[config.mk]
export PLATFORM = asap7
export DESIGN_NAME = int_divider_unit_flat
export DESIGN_NICKNAME = d
export VERILOG_FILES = /design/src/rtl/int_divider_unit_if.sv /design/src/rtl/int_divider_unit.sv /design/src/flat_wrapper.sv
export SDC_FILE = /design/constraint.sdc
export NUM_CORES = 1
export LEC_CHECK = 0
export BUFFER_PORTS_ARGS = -buffer_cell BUFx2_ASAP7_75t_R
export CORE_MARGIN = 0.75
export CORE_UTILIZATION = 52
export CORNER = WC
export DETAILED_ROUTE_END_ITERATION = 8
export GPL_TIMING_DRIVEN = 0
export HOLD_SLACK_MARGIN = 15.0
export MAX_ROUTING_LAYER = M5
export PLACE_DENSITY = 0.84
export SKIP_LAST_GASP = 1
export SLEW_MARGIN = 20
export SYNTH_ARGS = -nofsm -noshare
export SYNTH_HDL_FRONTEND = slang
export SYNTH_SLANG_ARGS = --single-unit
[constraint.sdc]
# times in ps, capacitances in fF
create_clock -name clk -period 2070 [get_ports clk]
set_clock_uncertainty 20 [all_clocks]
set_input_delay 414 -clock clk [delete_from_list [all_inputs] [get_ports clk]]
set_output_delay 414 -clock clk [all_outputs]
set_load 0.5 [all_outputs]
[src/rtl/int_divider_unit_if.sv]
// Issue/result handshake bundle for the iterative integer divider.
// slave: divider side (takes issue, drives result); master: RS/CDB side.
interface int_divider_unit_if #(
    parameter int WIDTH = 32,
    parameter int TAG_W = 4
);
    logic             in_valid;
    logic             in_ready;
    logic [TAG_W-1:0] in_tag;
    logic             in_signed;
    logic [WIDTH-1:0] dividend;
    logic [WIDTH-1:0] divisor;
    logic             out_valid;
    logic             out_ready;
    logic [TAG_W-1:0] out_tag;
    logic [WIDTH-1:0] quotient;
    logic [WIDTH-1:0] remainder;
    logic             div_by_zero;

    modport master (
        output in_valid, in_tag, in_signed,
        output dividend, divisor, out_ready,
        input  in_ready, out_valid, out_tag,
        input  quotient, remainder, div_by_zero
    );

    modport slave (
        input  in_valid, in_tag, in_signed,
        input  dividend, divisor, out_ready,
        output in_ready, out_valid, out_tag,
        output quotient, remainder, div_by_zero
    );
endinterface

[src/rtl/int_divider_unit.sv]
// Iterative radix-2 restoring divider: WIDTH CALC cycles, one FIX cycle.
// Ports: clk, rst (sync, active-high), flush, bus (slave handshake bundle).
module int_divider_unit #(
    parameter int WIDTH = 32,
    parameter int TAG_W = 4
) (
    input  logic               clk,
    input  logic               rst,
    input  logic               flush,
    int_divider_unit_if.slave  bus
);
    localparam int CW = $clog2(WIDTH);

    typedef enum logic [1:0] {IDLE, CALC, FIX, DONE} state_t;

    state_t           r_state;
    logic [WIDTH-1:0] r_rem;
    logic [WIDTH-1:0] r_quo;
    logic [WIDTH-1:0] r_dmag;
    logic [CW-1:0]    r_cnt;
    logic             r_neg_n;
    logic             r_neg_d;
    logic [TAG_W-1:0] r_out_tag;
    logic             r_out_valid;
    logic [WIDTH-1:0] r_quotient;
    logic [WIDTH-1:0] r_remainder;
    logic             r_dbz;

    logic             w_a_neg;
    logic             w_b_neg;
    logic [WIDTH-1:0] w_a_mag;
    logic [WIDTH-1:0] w_b_mag;
    logic [WIDTH:0]   w_shift;
    logic [WIDTH:0]   w_trial;
    logic [WIDTH-1:0] w_q_fix;
    logic [WIDTH-1:0] w_r_fix;

    // Sign flags are pre-gated by in_signed, so unsigned ops see no fix-up.
    assign w_a_neg = bus.in_signed & bus.dividend[WIDTH-1];
    assign w_b_neg = bus.in_signed & bus.divisor[WIDTH-1];
    assign w_a_mag = w_a_neg ? -bus.dividend : bus.dividend;
    assign w_b_mag = w_b_neg ? -bus.divisor : bus.divisor;

    // One extra bit: the shifted remainder can exceed WIDTH bits
    // when the divisor magnitude is above 2^(WIDTH-1).
    assign w_shift = {r_rem, r_quo[WIDTH-1]};
    assign w_trial = w_shift - {1'b0, r_dmag};

    assign w_q_fix = (r_neg_n ^ r_neg_d) ? -r_quo : r_quo;
    assign w_r_fix = r_neg_n ? -r_rem : r_rem;

    always_ff @(posedge clk) begin
        if (rst) begin
            r_state     <= IDLE;
            r_rem       <= '0;
            r_quo       <= '0;
            r_dmag      <= '0;
            r_cnt       <= '0;
            r_neg_n     <= 1'b0;
            r_neg_d     <= 1'b0;
            r_out_tag   <= '0;
            r_out_valid <= 1'b0;
            r_quotient  <= '0;
            r_remainder <= '0;
            r_dbz       <= 1'b0;
        end else if (flush) begin
            r_state     <= IDLE;
            r_out_valid <= 1'b0;
        end else begin
            unique case (r_state)
                IDLE: begin
                    if (bus.in_valid) begin
                        r_out_tag <= bus.in_tag;
                        r_neg_n   <= w_a_neg;
                        r_neg_d   <= w_b_neg;
                        r_quo     <= w_a_mag;
                        r_dmag    <= w_b_mag;
                        r_rem     <= '0;
                        r_cnt     <= CW'(WIDTH - 1);
                        if (bus.divisor == '0) begin
                            r_quotient  <= '1;
                            r_remainder <= bus.dividend;
                            r_dbz       <= 1'b1;
                            r_out_valid <= 1'b1;
                            r_state     <= DONE;
                        end else begin
                            r_state <= CALC;
                        end
                    end
                end
                CALC: begin
                    if (!w_trial[WIDTH]) begin
                        r_rem <= w_trial[WIDTH-1:0];
                        r_quo <= {r_quo[WIDTH-2:0], 1'b1};
                    end else begin
                        r_rem <= w_shift[WIDTH-1:0];
                        r_quo <= {r_quo[WIDTH-2:0], 1'b0};
                    end
                    if (r_cnt == '0) begin
                        r_state <= FIX;
                    end else begin
                        r_cnt <= r_cnt - CW'(1);
                    end
                end
                FIX: begin
                    r_quotient  <= w_q_fix;
                    r_remainder <= w_r_fix;
                    r_dbz       <= 1'b0;
                    r_out_valid <= 1'b1;
                    r_state     <= DONE;
                end
                DONE: begin
                    if (bus.out_ready) begin
                        r_out_valid <= 1'b0;
                        r_state     <= IDLE;
                    end
                end
                default: r_state <= IDLE;
            endcase
        end
    end

    assign bus.in_ready    = (r_state == IDLE);
    assign bus.out_valid   = r_out_valid;
    assign bus.out_tag     = r_out_tag;
    assign bus.quotient    = r_quotient;
    assign bus.remainder   = r_remainder;
    assign bus.div_by_zero = r_dbz;
endmodule
[src/flat_wrapper.sv]
// flat-port wrapper written by rule: the top's interface ports become plain ports
module int_divider_unit_flat 
#(
    parameter int WIDTH = 32,
    parameter int TAG_W = 4
)
  (clk, rst, flush, bus_in_valid, bus_in_tag, bus_in_signed, bus_dividend, bus_divisor, bus_out_ready, bus_in_ready, bus_out_valid, bus_out_tag, bus_quotient, bus_remainder, bus_div_by_zero);
  int_divider_unit_if #(.WIDTH(WIDTH), .TAG_W(TAG_W)) bus_i ();
  input  logic clk;
  input  logic rst;
  input  logic flush;
  input wire logic [$bits(bus_i.in_valid)-1:0] bus_in_valid;
  input wire logic [$bits(bus_i.in_tag)-1:0] bus_in_tag;
  input wire logic [$bits(bus_i.in_signed)-1:0] bus_in_signed;
  input wire logic [$bits(bus_i.dividend)-1:0] bus_dividend;
  input wire logic [$bits(bus_i.divisor)-1:0] bus_divisor;
  input wire logic [$bits(bus_i.out_ready)-1:0] bus_out_ready;
  output wire logic [$bits(bus_i.in_ready)-1:0] bus_in_ready;
  output wire logic [$bits(bus_i.out_valid)-1:0] bus_out_valid;
  output wire logic [$bits(bus_i.out_tag)-1:0] bus_out_tag;
  output wire logic [$bits(bus_i.quotient)-1:0] bus_quotient;
  output wire logic [$bits(bus_i.remainder)-1:0] bus_remainder;
  output wire logic [$bits(bus_i.div_by_zero)-1:0] bus_div_by_zero;
  assign bus_i.in_valid = bus_in_valid;
  assign bus_i.in_tag = bus_in_tag;
  assign bus_i.in_signed = bus_in_signed;
  assign bus_i.dividend = bus_dividend;
  assign bus_i.divisor = bus_divisor;
  assign bus_i.out_ready = bus_out_ready;
  assign bus_in_ready = bus_i.in_ready;
  assign bus_out_valid = bus_i.out_valid;
  assign bus_out_tag = bus_i.out_tag;
  assign bus_quotient = bus_i.quotient;
  assign bus_remainder = bus_i.remainder;
  assign bus_div_by_zero = bus_i.div_by_zero;
  int_divider_unit #(.WIDTH(WIDTH), .TAG_W(TAG_W)) u_core (.clk(clk), .rst(rst), .flush(flush), .bus(bus_i));
endmodule
==> run metrics <==
Final Cell Area 219 µm²; Rows 71; prevailing post-synth register cell DFFHQNx1; placed cells 1893; worst slack at placement 793 ps; Syn Inst Count 1607; synthesized flop and latch total 175; Crit path arrival time 1230 ps; CTS tree built; port bufs 144; synthesized area per cell 0.122 µm²; Initial Util 0.528; Die Ht 21.0 µm; proportion of layout cells with a drive suffix above 1 0.496; HPWL Detailed 3770 µm; Final Critical Period 1155 ps; syn nets 1682; critical path's slowest cell OR5x1; post-route ant nets 0; Residual DRC 0; Core ar. 373 µm²; vias in the first global route 13700; hold slack final 66.3 ps; Netlist cell types 35; Critical Path RT 2145 ps; Leakage Power 3010 nW; max cap viols 0; GRT overflow 0; multi-input gate area in the final layout 126 µm²; die area 439 µm²; PD cells 1050 nW/µm²; post-CTS setup buffer count 0; gr usage total 0.163; routability cong. 0.700; Root Buffer BUFx4; Initial DRC Count 397; overall power 229 µW; final worst slack 915 ps; final setup TNS 0 ps; clock sink count 175; vias post-DR 15200; ANT cells 0; worst setup path class in2reg; Syn. warnings 1; Worst Setup End Kind flip-flop; # resized after CTS 0; dpl cell area 211 µm²; Hold Vio Cnt, Final 0; fin nets 1845; critical path's largest stage delay 95 ps; drt first pass iters 6; worst min path class reg2reg; synth top area cells DFFHQNx1, XNOR2x2, BUFx2; RSZ-0062 raised after global routing false; endpoints failing setup 0; CP cell instances BUFx2, OR5x1, OR4x1, OR5x1, OR3x1, OR4x1, OR5x1, OA21x2, OR2x2, BUFx3, BUFx3, BUFx3, AOI211x1; Post-Syn Area 197 µm²; status finished clean; top cell type's share of synthesized area 0.259; Clock Tree Buf Depth 2; TritonCTS buffer count 17; Slew @ Worst Pin 144 ps; top post-synthesis cells by count BUFx2, DFFHQNx1, XNOR2x2; largest net degree at the start of global routing 19; WL final 4590 µm; max-slew violations 0; Reg2Reg Depth 16; wire per inst 2.38 µm; Syn-to-layout area delta 11.2%; Tcrit/Tclk final 0.558; fillers 1844; ys async rst share 0; Clk pin slew, worst setup/hold paths 27 ps; FF-to-FF setup slack 1236 ps; first-pass GRT wire length 6970 µm; post-layout util 0.588; die span in x 21.0 µm; peak supply drop 622 µV; vias per cell 7.87; Slew HR 0.551; H-tree depth 4; Clock Latency Late Sink 132 ps; fmax 866 MHz; sequential cell area fraction in the yosys report 0.259; Setup crit start kind input pin; CP Max Fanout 10; num ports 145; hold bufs inserted after CTS 0; area leader, netlist DFFHQNx1; Register Area 51.0 µm²; Worst Hold Depth 1; final std cells w/o fill 1925
[registers in the layout (all words and copies together) (netlist names)]
name,cells
u_core.bus.quotient,32
u_core.bus.remainder,32
u_core.r_dmag,32
u_core.r_quo,32
u_core.r_rem,32
u_core.r_cnt,5
u_core.bus.out_tag,4
u_core.r_state,2
u_core.bus.div_by_zero,1
u_core.bus.out_valid,1
u_core.r_neg_d,1
u_core.r_neg_n,1
[final timing paths]
path,startpoint,endpoint
setup / recovery,bus_divisor[3],u_core.bus.quotient[14]
hold / removal,u_core.bus.quotient[20],u_core.bus.quotient[20]
setup reg to reg,u_core.r_rem[0],u_core.r_rem[28]
hold reg to reg,u_core.bus.quotient[20],u_core.bus.quotient[20]
[routing by layer]
layer  routed length, µm  track usage
M2                  1570        0.269
M3                  2390        0.278
M7                     0            -
M6                     0            -
M5                   146       0.0296
M4                   483       0.0288
[kinds of logic after synthesis]
family | after synthesis | share of synthesized area
AND/OR/NAND/NOR | 444 | 0.202
AO/OA/AOI/OAI | 465 | 0.278
buffers and inverters | 322 | 0.0988
flip-flops | 175 | 0.259
adder cells (fa/ha/maj) | 15 | 0.0104
XOR/XNOR | 186 | 0.152
[worst max-delay path, delay by kind of cell]
family,cells,cell delay [ps]
AO/OA/AOI/OAI,2,87
AND/OR/NAND/NOR,7,546
buffers and inverters,4,173
[area by class of cell]
| class | instances | share of cell area |
|---|---|---|
| inverters | 141 | 0.0282 |
| multi-input cells | 1110 | 0.577 |
| repair buffers | 144 | 0.0479 |
| clock buffers | 20 | 0.0197 |
| plain buffers | 181 | 0.0607 |
| clock inverters | 12 | 0.0144 |
| well taps | 142 | 0.0189 |
| flip-flops and latches | 175 | 0.233 |
[report_power, final]
| part | switching, mW | total (mW) | internal (mW) |
|---|---|---|---|
| Sequential | 0.00447 | 0.0891 | 0.0842 |
| Combinational | 0.0277 | 0.0656 | 0.0354 |
| Clock | 0.0353 | 0.0742 | 0.0387 |
[cells in the final DEF (no fill, tap or decap), types with 3 or more instances in the layout]
| cell type | instances |
|---|---|
| XNOR2x2 | 153 |
| AND5x1 | 8 |
| OR2x2 | 41 |
| AND2x2 | 87 |
| NAND2x1 | 86 |
| AOI211x1 | 43 |
| OA211x2 | 109 |
| OR5x1 | 5 |
| MAJx2 | 14 |
| INVx1 | 141 |
| DFFHQNx1 | 175 |
| AO21x1 | 102 |
| AOI21x1 | 23 |
| AO32x1 | 30 |
| AND4x1 | 14 |
| AO221x1 | 36 |
| AO22x1 | 10 |
| OA21x2 | 82 |
| BUFx3 | 6 |
| BUFx10 | 16 |
| OAI21x1 | 18 |
| BUFx2 | 320 |
| OR4x1 | 13 |
| AND3x1 | 69 |
| OR3x1 | 64 |
| CKINVDCx6p67 | 4 |
| AOI221x1 | 3 |
| NOR2x1 | 55 |
| XOR2x2 | 33 |
No activity file was read; power rests on OpenSTA's default activity.
